`config.mk`:
```
export PLATFORM = asap7
export DESIGN_NAME = riscv_multicycle_seq_flat
export DESIGN_NICKNAME = d
export VERILOG_FILES = /design/src/rtl/riscv_seq_pkg.sv /design/src/rtl/riscv_multicycle_seq_if.sv /design/src/rtl/riscv_bus_port.sv /design/src/rtl/riscv_multicycle_seq.sv /design/src/flat_wrapper.sv
export SDC_FILE = /design/constraint.sdc
export NUM_CORES = 1
export LEC_CHECK = 0
export BUFFER_PORTS_ARGS = -buffer_cell BUFx4_ASAP7_75t_R
export CAP_MARGIN = 5
export CORE_MARGIN = 1
export CORE_UTILIZATION = 31
export CORNER = TC
export CTS_CLUSTER_DIAMETER = 10
export DETAILED_ROUTE_END_ITERATION = 8
export GPL_ROUTABILITY_DRIVEN = 0
export PLACE_DENSITY_LB_ADDON = 0.08
export SKIP_LAST_GASP = 1
export SYNTH_ARGS = -nofsm -noshare
export SYNTH_HDL_FRONTEND = slang
export SYNTH_SLANG_ARGS = --single-unit
```
`constraint.sdc`:
```
# times in ps, capacitances in fF
create_clock -name clk -period 330 [get_ports clk]
set_input_delay 16.5 -clock clk [delete_from_list [all_inputs] [get_ports clk]]
set_output_delay 16.5 -clock clk [all_outputs]
set_load 0.5 [all_outputs]
```
`src/rtl/riscv_seq_pkg.sv`:
```
// rtl/riscv_seq_pkg.sv - shared types and constants for the multi-cycle sequencer
// State encoding, the NOP word loaded on reset and default parameter values.
package riscv_seq_pkg;

  typedef enum logic [2:0] {
    ST_FETCH = 3'd0,
    ST_EXEC  = 3'd1,
    ST_MEM   = 3'd2,
    ST_WB    = 3'd3,
    ST_HOLD  = 3'd4,
    ST_FAULT = 3'd5
  } seq_state_e;

  localparam logic [31:0] NOP_INSTR      = 32'h00000013;
  localparam int          XLEN_DEF       = 32;
  localparam int          ADDR_W_DEF     = 32;
  localparam int          CNT_W_DEF      = 32;
  localparam int          TIMEOUT_DEF    = 255;

endpackage

```
`src/rtl/riscv_multicycle_seq_if.sv`:
```
// rtl/riscv_multicycle_seq_if.sv - shared instruction/data memory bus with req/ack handshake
// The master (sequencer) owns the request fields; the slave (memory) answers with ack/rdata.
interface riscv_multicycle_seq_if
  import riscv_seq_pkg::*;
#(
  parameter int XLEN   = XLEN_DEF,
  parameter int ADDR_W = ADDR_W_DEF
);

  logic              bus_req;
  logic              bus_we;
  logic [ADDR_W-1:0] bus_addr;
  logic [XLEN-1:0]   bus_wdata;
  logic              bus_ack;
  logic [XLEN-1:0]   bus_rdata;

  modport master (
    output bus_req, bus_we, bus_addr, bus_wdata,
    input  bus_ack, bus_rdata
  );

  modport slave (
    input  bus_req, bus_we, bus_addr, bus_wdata,
    output bus_ack, bus_rdata
  );

endinterface

```
`src/rtl/riscv_bus_port.sv`:
```
// rtl/riscv_bus_port.sv - request register and ack/timeout detection for the shared bus
// Wait-limit watchdog is compiled in with RISCV_SEQ_BUS_TIMEOUT_EN.
module riscv_bus_port
  import riscv_seq_pkg::*;
#(
  parameter int XLEN           = XLEN_DEF,
  parameter int ADDR_W         = ADDR_W_DEF,
  parameter int TIMEOUT_CYCLES = TIMEOUT_DEF
) (
  input  logic                 clk,
  input  logic                 reset,
  input  logic                 start,
  input  logic                 we,
  input  logic [ADDR_W-1:0]    addr,
  input  logic                 wdata_en,
  input  logic [XLEN-1:0]      wdata,
  output logic                 done,
  output logic                 timed_out,
  riscv_multicycle_seq_if.master bus
);

  logic              req_q, req_d;
  logic              we_q, we_d;
  logic [ADDR_W-1:0] addr_q, addr_d;
  logic [XLEN-1:0]   wdata_q, wdata_d;

  assign done = req_q & bus.bus_ack;

  always_comb begin
    req_d   = req_q;
    we_d    = we_q;
    addr_d  = addr_q;
    wdata_d = wdata_q;
    if (start) begin
      req_d  = 1'b1;
      we_d   = we;
      addr_d = addr;
      if (wdata_en) wdata_d = wdata;
    end else if (done || timed_out) begin
      req_d = 1'b0;
    end
  end

  always_ff @(posedge clk or negedge reset) begin
    if (!reset) begin
      req_q   <= 1'b0;
      we_q    <= 1'b0;
      addr_q  <= '0;
      wdata_q <= '0;
    end else begin
      req_q   <= req_d;
      we_q    <= we_d;
      addr_q  <= addr_d;
      wdata_q <= wdata_d;
    end
  end

`ifdef RISCV_SEQ_BUS_TIMEOUT_EN
  localparam int TW = $clog2(TIMEOUT_CYCLES + 1);
  logic [TW-1:0] wait_q, wait_d;

  // Limit is hit on the cycle the count would reach TIMEOUT_CYCLES; a same-cycle ack wins.
  assign timed_out = req_q & ~bus.bus_ack & (wait_q == TW'(TIMEOUT_CYCLES - 1));

  always_comb begin
    wait_d = wait_q;
    if (start) wait_d = '0;
    else if (req_q && !bus.bus_ack) wait_d = wait_q + TW'(1);
  end

  always_ff @(posedge clk or negedge reset) begin
    if (!reset) wait_q <= '0;
    else        wait_q <= wait_d;
  end
`else
  // Without the watchdog the limit parameter is inert.
  assign timed_out = 1'b0 & (TIMEOUT_CYCLES == 0);
`endif

  assign bus.bus_req   = req_q;
  assign bus.bus_we    = we_q;
  assign bus.bus_addr  = addr_q;
  assign bus.bus_wdata = wdata_q;

endmodule

```
`src/rtl/riscv_multicycle_seq.sv`:
```
// rtl/riscv_multicycle_seq.sv - multi-cycle FETCH/EXEC/MEM/WB sequencer over one shared bus
// Bus-timeout fault is compiled in with RISCV_SEQ_BUS_TIMEOUT_EN; otherwise fault is 0.
module riscv_multicycle_seq
  import riscv_seq_pkg::*;
#(
  parameter int                XLEN           = XLEN_DEF,
  parameter int                ADDR_W         = ADDR_W_DEF,
  parameter logic [ADDR_W-1:0] RESET_PC       = '0,
  parameter int                CNT_W          = CNT_W_DEF,
  parameter int                TIMEOUT_CYCLES = TIMEOUT_DEF
) (
  input  logic                 clk,
  input  logic                 reset,
  riscv_multicycle_seq_if.master bus,
  output logic [31:0]          instr,
  output logic [ADDR_W-1:0]    instr_addr,
  input  logic [ADDR_W-1:0]    next_pc,
  input  logic [ADDR_W-1:0]    data_addr,
  input  logic [XLEN-1:0]      mem_write_data,
  input  logic                 should_read_mem,
  input  logic                 should_write_mem,
  input  logic                 should_write_reg,
  output logic [XLEN-1:0]      mem_read_data,
  output logic                 reg_write_en,
  input  logic                 halt,
  output logic [CNT_W-1:0]     instret,
  output logic                 fault
);

  seq_state_e        state_q, state_d;
  logic [ADDR_W-1:0] pc_q, pc_d;
  logic [31:0]       instr_q, instr_d;
  logic [XLEN-1:0]   rdata_q, rdata_d;
  logic              rwe_q, rwe_d;
  logic [CNT_W-1:0]  instret_q, instret_d;

  logic              bp_start, bp_we, bp_wdata_en, bp_done, bp_timed_out;
  logic [ADDR_W-1:0] bp_addr;

  riscv_bus_port #(
    .XLEN(XLEN), .ADDR_W(ADDR_W), .TIMEOUT_CYCLES(TIMEOUT_CYCLES)
  ) u_bus_port (
    .clk(clk), .reset(reset),
    .start(bp_start), .we(bp_we), .addr(bp_addr),
    .wdata_en(bp_wdata_en), .wdata(mem_write_data),
    .done(bp_done), .timed_out(bp_timed_out),
    .bus(bus)
  );

`ifdef RISCV_SEQ_BUS_TIMEOUT_EN
  logic fault_q, fault_d;
`endif

  // Requests are launched on the edge that enters FETCH/MEM so the bus sees them immediately.
  always_comb begin
    state_d     = state_q;
    pc_d        = pc_q;
    instr_d     = instr_q;
    rdata_d     = rdata_q;
    rwe_d       = 1'b0;
    instret_d   = instret_q;
    bp_start    = 1'b0;
    bp_we       = 1'b0;
    bp_addr     = pc_q;
    bp_wdata_en = 1'b0;
`ifdef RISCV_SEQ_BUS_TIMEOUT_EN
    fault_d     = fault_q;
`endif
    case (state_q)
      ST_FETCH: begin
        if (!bus.bus_req) begin
          bp_start = 1'b1;
        end else if (bp_done) begin
          instr_d = bus.bus_rdata[31:0];
          state_d = ST_EXEC;
        end else if (bp_timed_out) begin
          state_d = ST_FAULT;
`ifdef RISCV_SEQ_BUS_TIMEOUT_EN
          fault_d = 1'b1;
`endif
        end
      end
      ST_EXEC: begin
        if (should_write_mem || should_read_mem) begin
          bp_start    = 1'b1;
          bp_we       = should_write_mem;
          bp_addr     = data_addr;
          bp_wdata_en = 1'b1;
          state_d     = ST_MEM;
        end else begin
          rwe_d   = should_write_reg;
          state_d = ST_WB;
        end
      end
      ST_MEM: begin
        if (bp_done) begin
          if (!bus.bus_we) rdata_d = bus.bus_rdata;
          rwe_d   = should_write_reg;
          state_d = ST_WB;
        end else if (bp_timed_out) begin
          state_d = ST_FAULT;
`ifdef RISCV_SEQ_BUS_TIMEOUT_EN
          fault_d = 1'b1;
`endif
        end
      end
      ST_WB: begin
        pc_d      = next_pc;
        instret_d = instret_q + CNT_W'(1);
        if (halt) begin
          state_d = ST_HOLD;
        end else begin
          bp_start = 1'b1;
          bp_addr  = next_pc;
          state_d  = ST_FETCH;
        end
      end
      ST_HOLD: begin
        if (!halt) begin
          bp_start = 1'b1;
          state_d  = ST_FETCH;
        end
      end
      ST_FAULT: ;
      default: state_d = ST_FETCH;
    endcase
  end

  always_ff @(posedge clk or negedge reset) begin
    if (!reset) begin
      state_q   <= ST_FETCH;
      pc_q      <= RESET_PC;
      instr_q   <= NOP_INSTR;
      rdata_q   <= '0;
      rwe_q     <= 1'b0;
      instret_q <= '0;
    end else begin
      state_q   <= state_d;
      pc_q      <= pc_d;
      instr_q   <= instr_d;
      rdata_q   <= rdata_d;
      rwe_q     <= rwe_d;
      instret_q <= instret_d;
    end
  end

`ifdef RISCV_SEQ_BUS_TIMEOUT_EN
  always_ff @(posedge clk or negedge reset) begin
    if (!reset) fault_q <= 1'b0;
    else        fault_q <= fault_d;
  end
  assign fault = fault_q;
`else
  assign fault = 1'b0;
`endif

  assign instr         = instr_q;
  assign instr_addr    = pc_q;
  assign mem_read_data = rdata_q;
  assign reg_write_en  = rwe_q;
  assign instret       = instret_q;

endmodule

```
`src/flat_wrapper.sv`:
```
// flat-port wrapper written by rule: the top's interface ports become plain ports
module riscv_multicycle_seq_flat import riscv_seq_pkg::*;
#(
  parameter int                XLEN           = XLEN_DEF,
  parameter int                ADDR_W         = ADDR_W_DEF,
  parameter logic [ADDR_W-1:0] RESET_PC       = '0,
  parameter int                CNT_W          = CNT_W_DEF,
  parameter int                TIMEOUT_CYCLES = TIMEOUT_DEF
)
  (clk, reset, instr, instr_addr, next_pc, data_addr, mem_write_data, should_read_mem, should_write_mem, should_write_reg, mem_read_data, reg_write_en, halt, instret, fault, bus_bus_req, bus_bus_we, bus_bus_addr, bus_bus_wdata, bus_bus_ack, bus_bus_rdata);
  riscv_multicycle_seq_if #(.XLEN(XLEN), .ADDR_W(ADDR_W)) bus_i ();
  input  logic clk;
  input  logic reset;
  output logic [31:0] instr;
  output logic [ADDR_W-1:0] instr_addr;
  input  logic [ADDR_W-1:0] next_pc;
  input  logic [ADDR_W-1:0] data_addr;
  input  logic [XLEN-1:0] mem_write_data;
  input  logic should_read_mem;
  input  logic should_write_mem;
  input  logic should_write_reg;
  output logic [XLEN-1:0] mem_read_data;
  output logic reg_write_en;
  input  logic halt;
  output logic [CNT_W-1:0] instret;
  output logic fault;
  output wire logic [$bits(bus_i.bus_req)-1:0] bus_bus_req;
  output wire logic [$bits(bus_i.bus_we)-1:0] bus_bus_we;
  output wire logic [$bits(bus_i.bus_addr)-1:0] bus_bus_addr;
  output wire logic [$bits(bus_i.bus_wdata)-1:0] bus_bus_wdata;
  input wire logic [$bits(bus_i.bus_ack)-1:0] bus_bus_ack;
  input wire logic [$bits(bus_i.bus_rdata)-1:0] bus_bus_rdata;
  assign bus_bus_req = bus_i.bus_req;
  assign bus_bus_we = bus_i.bus_we;
  assign bus_bus_addr = bus_i.bus_addr;
  assign bus_bus_wdata = bus_i.bus_wdata;
  assign bus_i.bus_ack = bus_bus_ack;
  assign bus_i.bus_rdata = bus_bus_rdata;
  riscv_multicycle_seq #(.XLEN(XLEN), .ADDR_W(ADDR_W), .RESET_PC(RESET_PC), .CNT_W(CNT_W), .TIMEOUT_CYCLES(TIMEOUT_CYCLES)) u_core (.clk(clk), .reset(reset), .bus(bus_i), .instr(instr), .instr_addr(instr_addr), .next_pc(next_pc), .data_addr(data_addr), .mem_write_data(mem_write_data), .should_read_mem(should_read_mem), .should_write_mem(should_write_mem), .should_write_reg(should_write_reg), .mem_read_data(mem_read_data), .reg_write_en(reg_write_en), .halt(halt), .instret(instret), .fault(fault));
endmodule
```
==> impl_metrics.csv, run 1 <==
group,metric,value,unit
layout,stdcell_area,226,sq um
sta,slew_headroom,0.363,
layout,n_antenna_cell,0,
sta,drv_slew,0,
synthesis,synthArstFlopShare,1.00,
clock_tree,clk_latency,85,ps
routing,routed.top_layer,"M5",
grt,first_global_vias,12000,
clock_tree,ctsResizeCount,0,
synthesis,synthTopCellsByArea,"DFFASRHQNx1 50%, OA21x2 6.7%, AND2x2 5.9%",
synthesis,synth_common_cells,"198 x DFFASRHQNx1, 198 x INVx1, 100 x AND2x2",
place,dpl_cell_area,195,sq um
grt,grt_max_degree,97,
sta,worstMarginPinSlew,204,ps
synthesis,ys_ff_latch,198,
power,vdd_ir_drop_max,10.5,mV
worst_setup_path,startpoint_type,"flip-flop",
sta,max_freq,3100,MHz
floorplanning,start_util,0.316,
worst_setup_path,arrival,393,ps
sta,period_needed,322,ps
grt,grt_usage,0.0923,
clock_tree,cts_buffer_depth,2,
clock_tree,clock-root-buffer,"BUFx8",
sta,worst_slack,7.68,ps
synthesis,synth.cell_area,149,sq um
power,p_per_area,18500,nW/um^2
routing,drt_pass1_iterations,4,
worst_setup_path,endpoint_kind,"flip-flop",
place,place_ws,31.1,ps
layout,drive_gt1_frac,0.526,
routing,wirelength_m2,1740,um
sta,finalHoldViolCount,0,
power,power_switching,0.00132,W
power,power_leakage,181,nW
routing,drcViolationCount,0,
outcome,status,"complete, no violations",
routing,wl_m4,419,um
place,io_buffer_count,329,
floorplanning,coreArea,472,sq um
grt,grt-ovfl-total,0,
clock_tree,htreeDepth,4,
layout,nets,2005,
sta,setup_viol,0,
clock_tree,cts.sinks,198,
power,power_frac_seq,0.303,
sta,period_share,0.977,
layout,post-route-util,0.479,
synthesis,yosysWarnings,1,
sta,rsz0062_at_grt,"no",
worst_hold_path,hp-class,"in2reg",
synthesis,seq_area_frac_synth,0.503,
routing,viasPerCell,6.22,
place,dp_hpwl,2950,um
worst_setup_path,cp.required,401,ps
routing,postRouteWirelength,4360,um
floorplanning,die_w,23.9,um
power,power_frac_clock,0.174,
clock_tree,clkTransAtPathRegs,14,ps
sta,fin_hold_ws,7.25,ps
worst_setup_path,cp_max_fo,96,
floorplanning,placementRows,80,
synthesis,synth_top_cell_area_share,0.503,
routing,dr.first_iter.drc_count,141,
clock_tree,cts_tree,"done",
routing,antenna_left,0,
layout,area_delta_synth_final,51.6,%
run,cap_violations,0,
synthesis,synth_cell_types,31,
power,p_sw_frac,0.315,
synthesis,ys_dominant_reg_cell,"DFFASRHQNx1",
floorplanning,die_area,573,sq um
power,p_int,0.00287,W
floorplanning,die_y,23.9,um
routing,route.vias.total,12700,
routing,wl_m3,2000,um
sta,fin_tns_setup,0,ps
worst_setup_path,crit_type,"reg2reg",
power,pwr-share-comb,0.523,
sta,fin_worst_skew,8.67,ps
routing,avgRoutedWirePerCell,2.14,um
synthesis,yosys.area.top_type,"DFFASRHQNx1",
synthesis,syn-mean-instance-area,0.145,sq um
grt,grt_pass1_wl,6540,um
floorplanning,num_io_pins,331,
clock_tree,cts_made_buffers,17,
synthesis,netlist_instances,1032,
==> final cells by class <==
cell class	count	area, sq um
Fill cell	2520	246
Sequential cell	198	75.1
Timing Repair Buffer	690	61.4
Multi-Input combinational cell	565	60.1
Inverter	199	8.73
Tie cell	199	8.70
Clock buffer	28	6.97
Tap cell	160	4.67
Clock inverter	3	0.510
==> through the flow <==
step / cells / power, W
final: 2042 / 0.00419
after CTS: 2041 / 0.00422
after detailed placement: 1680 / 0.00329
after global placement: 1680 / 0.00328
after floorplan: 1229 / 0.00255
after global routing: 2042 / 0.00436
==> worst paths after layout <==
path,endpoint,cells after the start,slack [ps],start
max,u_core.u_bus_port.bus.bus_wdata[16]$_DFFE_PN0P_,7,8,u_core.state_q[0]$_DFFE_PN0P_
min,u_core.mem_read_data[21]$_DFFE_PN0P_,4,7,bus_bus_rdata[21]
max reg2reg,u_core.u_bus_port.bus.bus_wdata[16]$_DFFE_PN0P_,7,8,u_core.state_q[0]$_DFFE_PN0P_
min reg2reg,u_core.mem_read_data[24]$_DFFE_PN0P_,2,70,u_core.mem_read_data[24]$_DFFE_PN0P_
max in group asynchronous,u_core.instr[4]$_DFFE_PN1P_,5,190,reset
min in group asynchronous,u_core.instr[26]$_DFFE_PN0P_,5,12,reset
==> layout by cell type, fill, tap and decap left out, types with 3 or more instances in the layout <==
cell type and count:
NAND2x1 66, OAI21x1 3, OR2x2 6, AO32x1 33, OR4x1 53, OA21x2 98, XNOR2x1 5, INVx1 198
BUFx10 6, TIEHIx1 198, BUFx16f 16, XNOR2x2 24, BUFx4 328, AND2x2 100, BUFx2 335, BUFx8 3
AND3x1 4, BUFx6f 10, OR5x1 12, AND4x1 3, BUFx3 18, NOR2x1 38, OR3x1 13, DFFASRHQNx1 198
OA31x2 32, AO21x1 67
==> routing by layer <==
layer	vias to the layer above	track usage
M2	6977	0.216
M5	0	0.0284
M7	-	0
M4	198	0.0371
M3	703	0.175
M6	0	0
M1	4815	-
==> critical path, cell delays in order, from the launching register on <==
cell	delay, ps
DFFASRHQNx1	55
BUFx3	32
INVx3	17
AND4x1	51
BUFx24	42
NOR2x1	26
AO21x1	26
BUFx2	20
==> timing repair <==
action,in CTS,in global routing
hold buffers,330,1
setup buffers,0,0
endpoints found under the hold margin,208,1
==> power by group through the flow <==
stage / sequential [W] / clock, W / combinational, W
floorplan: 0.00126 / 0 / 0.00129
global placement: 0.00128 / 0 / 0.00200
detailed placement: 0.00128 / 0 / 0.00201
CTS: 0.00127 / 0.000745 / 0.00221
global route: 0.00129 / 0.000765 / 0.00231
finish: 0.00127 / 0.000729 / 0.00219
==> flip-flops by register name, indices dropped and copies added, names as in the netlist <==
signal	count
u_core.instr	32
u_core.instr_addr	32
u_core.instret	32
u_core.mem_read_data	32
u_core.u_bus_port.bus.bus_addr	32
u_core.u_bus_port.bus.bus_wdata	32
u_core.state_q	3
u_core.reg_write_en	1
u_core.u_bus_port.bus.bus_req	1
u_core.u_bus_port.bus.bus_we	1
==> kinds of logic after synthesis <==
family | Yosys count | share of synthesized area
other | 2 | 0.000586
and+or+nand+nor | 300 | 0.186
AOI/OAI and AO/OA | 235 | 0.184
xor gates and xnor gates | 30 | 0.0327
DFF | 198 | 0.503
buffers and inverters | 267 | 0.0935
Note: power is estimated with default switching activity, not from simulation.
==> inputs of run 2 (changes only) <==
--- a/config.mk
+++ b/config.mk
@@ -5,6 +5,7 @@
 export SDC_FILE = /design/constraint.sdc
 export NUM_CORES = 1
 export LEC_CHECK = 0
+export ABC_AREA = 1
 export BUFFER_PORTS_ARGS = -buffer_cell BUFx4_ASAP7_75t_R
 export CAP_MARGIN = 5
 export CORE_MARGIN = 1
==> impl_metrics.csv, run 2 <==
group,metric,value,unit
sta,drv_slew,0,
layout,mostFrequentLayoutCells,"328 x BUFx4, 307 x BUFx2, 240 x INVx1",
power,power_leakage,173,nW
clock_tree,clock-root-buffer,"BUFx8",
synthesis,ys_ff_latch,198,
sta,fin_worst_skew,8.09,ps
grt,grt_pass1_wl,6760,um
routing,avgRoutedWirePerCell,2.08,um
power,p_sw_frac,0.369,
power,p_per_area,17900,nW/um^2
sta,rsz0062_at_grt,"no",
synthesis,synth_common_cells,"240 x INVx1, 198 x DFFASRHQNx1, 148 x NOR2x1",
synthesis,synthTopCellsByArea,"DFFASRHQNx1 48%, NOR2x1 8.4%, AO21x1 7.5%",
power,power_frac_clock,0.174,
worst_setup_path,crit_slowest_cell,"DFFASRHQNx1",
floorplanning,coreArea,494,sq um
synthesis,synth_cell_types,25,
worst_setup_path,arrival,370,ps
place,io_buffer_count,329,
synthesis,yosysMostFrequentCell,"INVx1",
layout,n_antenna_cell,0,
floorplanning,num_io_pins,331,
grt,first_global_vias,12400,
worst_setup_path,cp.required,388,ps
routing,viasPerCell,6.04,
synthesis,synth_top_cell_area_share,0.485,
routing,route.vias.total,13000,
routing,dr.first_iter.drc_count,263,
clock_tree,clkTransAtPathRegs,14,ps
synthesis,syn-mean-instance-area,0.134,sq um
sta,fin_tns_setup,0,ps
worst_setup_path,worstPathBufferInverterCount,2,
power,p_int,0.00260,W
outcome,status,"complete, no violations",
sta,max_freq,3200,MHz
layout,drive_gt1_frac,0.376,
sta,period_needed,312,ps
layout,area_delta_synth_final,48.3,%
worst_setup_path,cp_max_fo,36,
synthesis,synthArstFlopShare,1.00,
place,dp.cells,1810,
routing,antenna_left,0,
layout,stdcell_count,2148,
grt,grt_max_degree,49,
worst_setup_path,max_stage_delay,83,ps
sta,setup_viol,0,
layout,final_common_cell,"BUFx4",
synthesis,yosys.area.top_type,"DFFASRHQNx1",
floorplanning,die_y,24.3,um
floorplanning,start_util,0.313,
synthesis,ys_dominant_reg_cell,"DFFASRHQNx1",
worst_setup_path,worstPathCellList,"NOR2x2, NAND2x2, INVx3, OAI21x1, NAND2x1, BUFx6f, NOR2x1, AOI21x1",
power,power_frac_seq,0.303,
worst_hold_path,hp-class,"in2reg",
sta,period_share,0.946,
sta,slew_headroom,0.337,
clock_tree,cts.sinks,198,
floorplanning,die_area,593,sq um
worst_setup_path,endpoint_kind,"flip-flop",
grt,grt_usage,0.0931,
routing,postRouteWirelength,4470,um
power,power_switching,0.00152,W
routing,drt_pass1_iterations,4,
floorplanning,die_w,24.3,um
clock_tree,cts_buffer_depth,2,
worst_setup_path,crit_type,"reg2reg",
routing,drcViolationCount,0,
clock_tree,htreeDepth,4,
sta,finalHoldViolCount,0,
synthesis,netlist_instances,1153,
worst_setup_path,crit_family,"simple AND/OR/NAND/NOR gates",
clock_tree,cts_tree,"done",
floorplanning,placementRows,82,
synthesis,seq_area_frac_synth,0.485,
place,dp_hpwl,3130,um
synthesis,synth.cell_area,155,sq um
clock_tree,cts_made_buffers,17,
power,pwr-share-comb,0.523,
clock_tree,clk_latency,84,ps
sta,worstMarginPinSlew,212,ps
worst_setup_path,startpoint_type,"flip-flop",
synthesis,yosysWarnings,1,
layout,nets,2107,
power,vdd_ir_drop_max,6.32,mV
worst_setup_path,rrSetupSlack,18,ps
power,p_total,0.00412,W
layout,fillers,2739,
run,cap_violations,0,
grt,grt-ovfl-total,0,
==> run 2: final timing paths <==
path	from	endpoint	cells after the start
worst max register to register	u_core.state_q[0]$_DFFE_PN0P_	u_core.u_bus_port.bus.bus_addr[13]$_DFFE_PN0P_	8
worst min register to register	u_core.instret[4]$_DFFE_PN0P_	u_core.instret[4]$_DFFE_PN0P_	1
worst min-delay path	mem_write_data[19]	u_core.u_bus_port.bus.bus_wdata[19]$_DFFE_PN0P_	5
max in group asynchronous	reset	u_core.instr[0]$_DFFE_PN1P_	5
worst max-delay path	u_core.state_q[0]$_DFFE_PN0P_	u_core.u_bus_port.bus.bus_addr[13]$_DFFE_PN0P_	8
min in group asynchronous	reset	u_core.instr_addr[17]$_DFFE_PN0P_	5
==> run 2: what timing repair did <==
item / 4_1_cts / 5_1_grt
resized for setup: 0 / 0
hold buffers: 306 / 0
endpoints found under the hold margin: 210 / 0
setup buffers: 0 / 1
setup endpoints to repair: 0 / 1
==> run 2: logic make-up after synthesis <==
logic type      after synthesis  synth area share
simple gates                349             0.206
buf+inv                     305             0.100
compound gates              270             0.178
flops                       198             0.485
xor+xnor                     29            0.0301
other cells                   2          0.000565
==> run 2: metal layers <==
| metal | track usage | wire length, um |
|---|---|---|
| M2 | 0.204 | 1720 |
| M3 | 0.185 | 2150 |
| M4 | 0.0357 | 380 |
| M5 | 0.0331 | 219 |
| M6 | 0 | 0 |
| M7 | 0 | 0 |
==> run 2: per-stage QoR <==
stage / hold slack (ps) / setup slack, ps / area, sq um / utilization
after global placement: 30.6 / 30.3 / 200 / 0.405
after floorplan: -10.2 / 46.1 / 163 / -
after CTS: 0.0220 / 25.7 / 229 / 0.465
after global routing: 2.54 / 0.713 / 230 / 0.465
final: 7.49 / 17.8 / 230 / 0.465
after detailed placement: 30.7 / 26.1 / 200 / 0.405
==> run 2: cell type report <==
type                    instances  area [sq um]  share of cell area
clock buffers                  23          6.34              0.0276
clock inverters                 8         0.758             0.00330
inverters                     242          10.6              0.0463
multi-input cells             648          64.1               0.279
flip-flops and latches        198          75.1               0.327
well taps                     164          4.78              0.0208
tie cells                     199          8.70              0.0379
repair buffers                666          59.2               0.258
==> run 2: worst reg2reg max path: cells and delay by family (launching register included) <==
family,cells,stage delay (ps)
simple gates,4,122
flops,1,83
buf+inv,2,56
compound gates,2,29
==> run 2: power by group through the flow <==
stage | combinational [W] | clock, W | sequential, W
after floorplan | 0.00131 | 0 | 0.00125
after global routing | 0.00228 | 0.000756 | 0.00127
final | 0.00215 | 0.000717 | 0.00125
after detailed placement | 0.00203 | 0 | 0.00126
after global placement | 0.00203 | 0 | 0.00126
after CTS | 0.00217 | 0.000734 | 0.00125
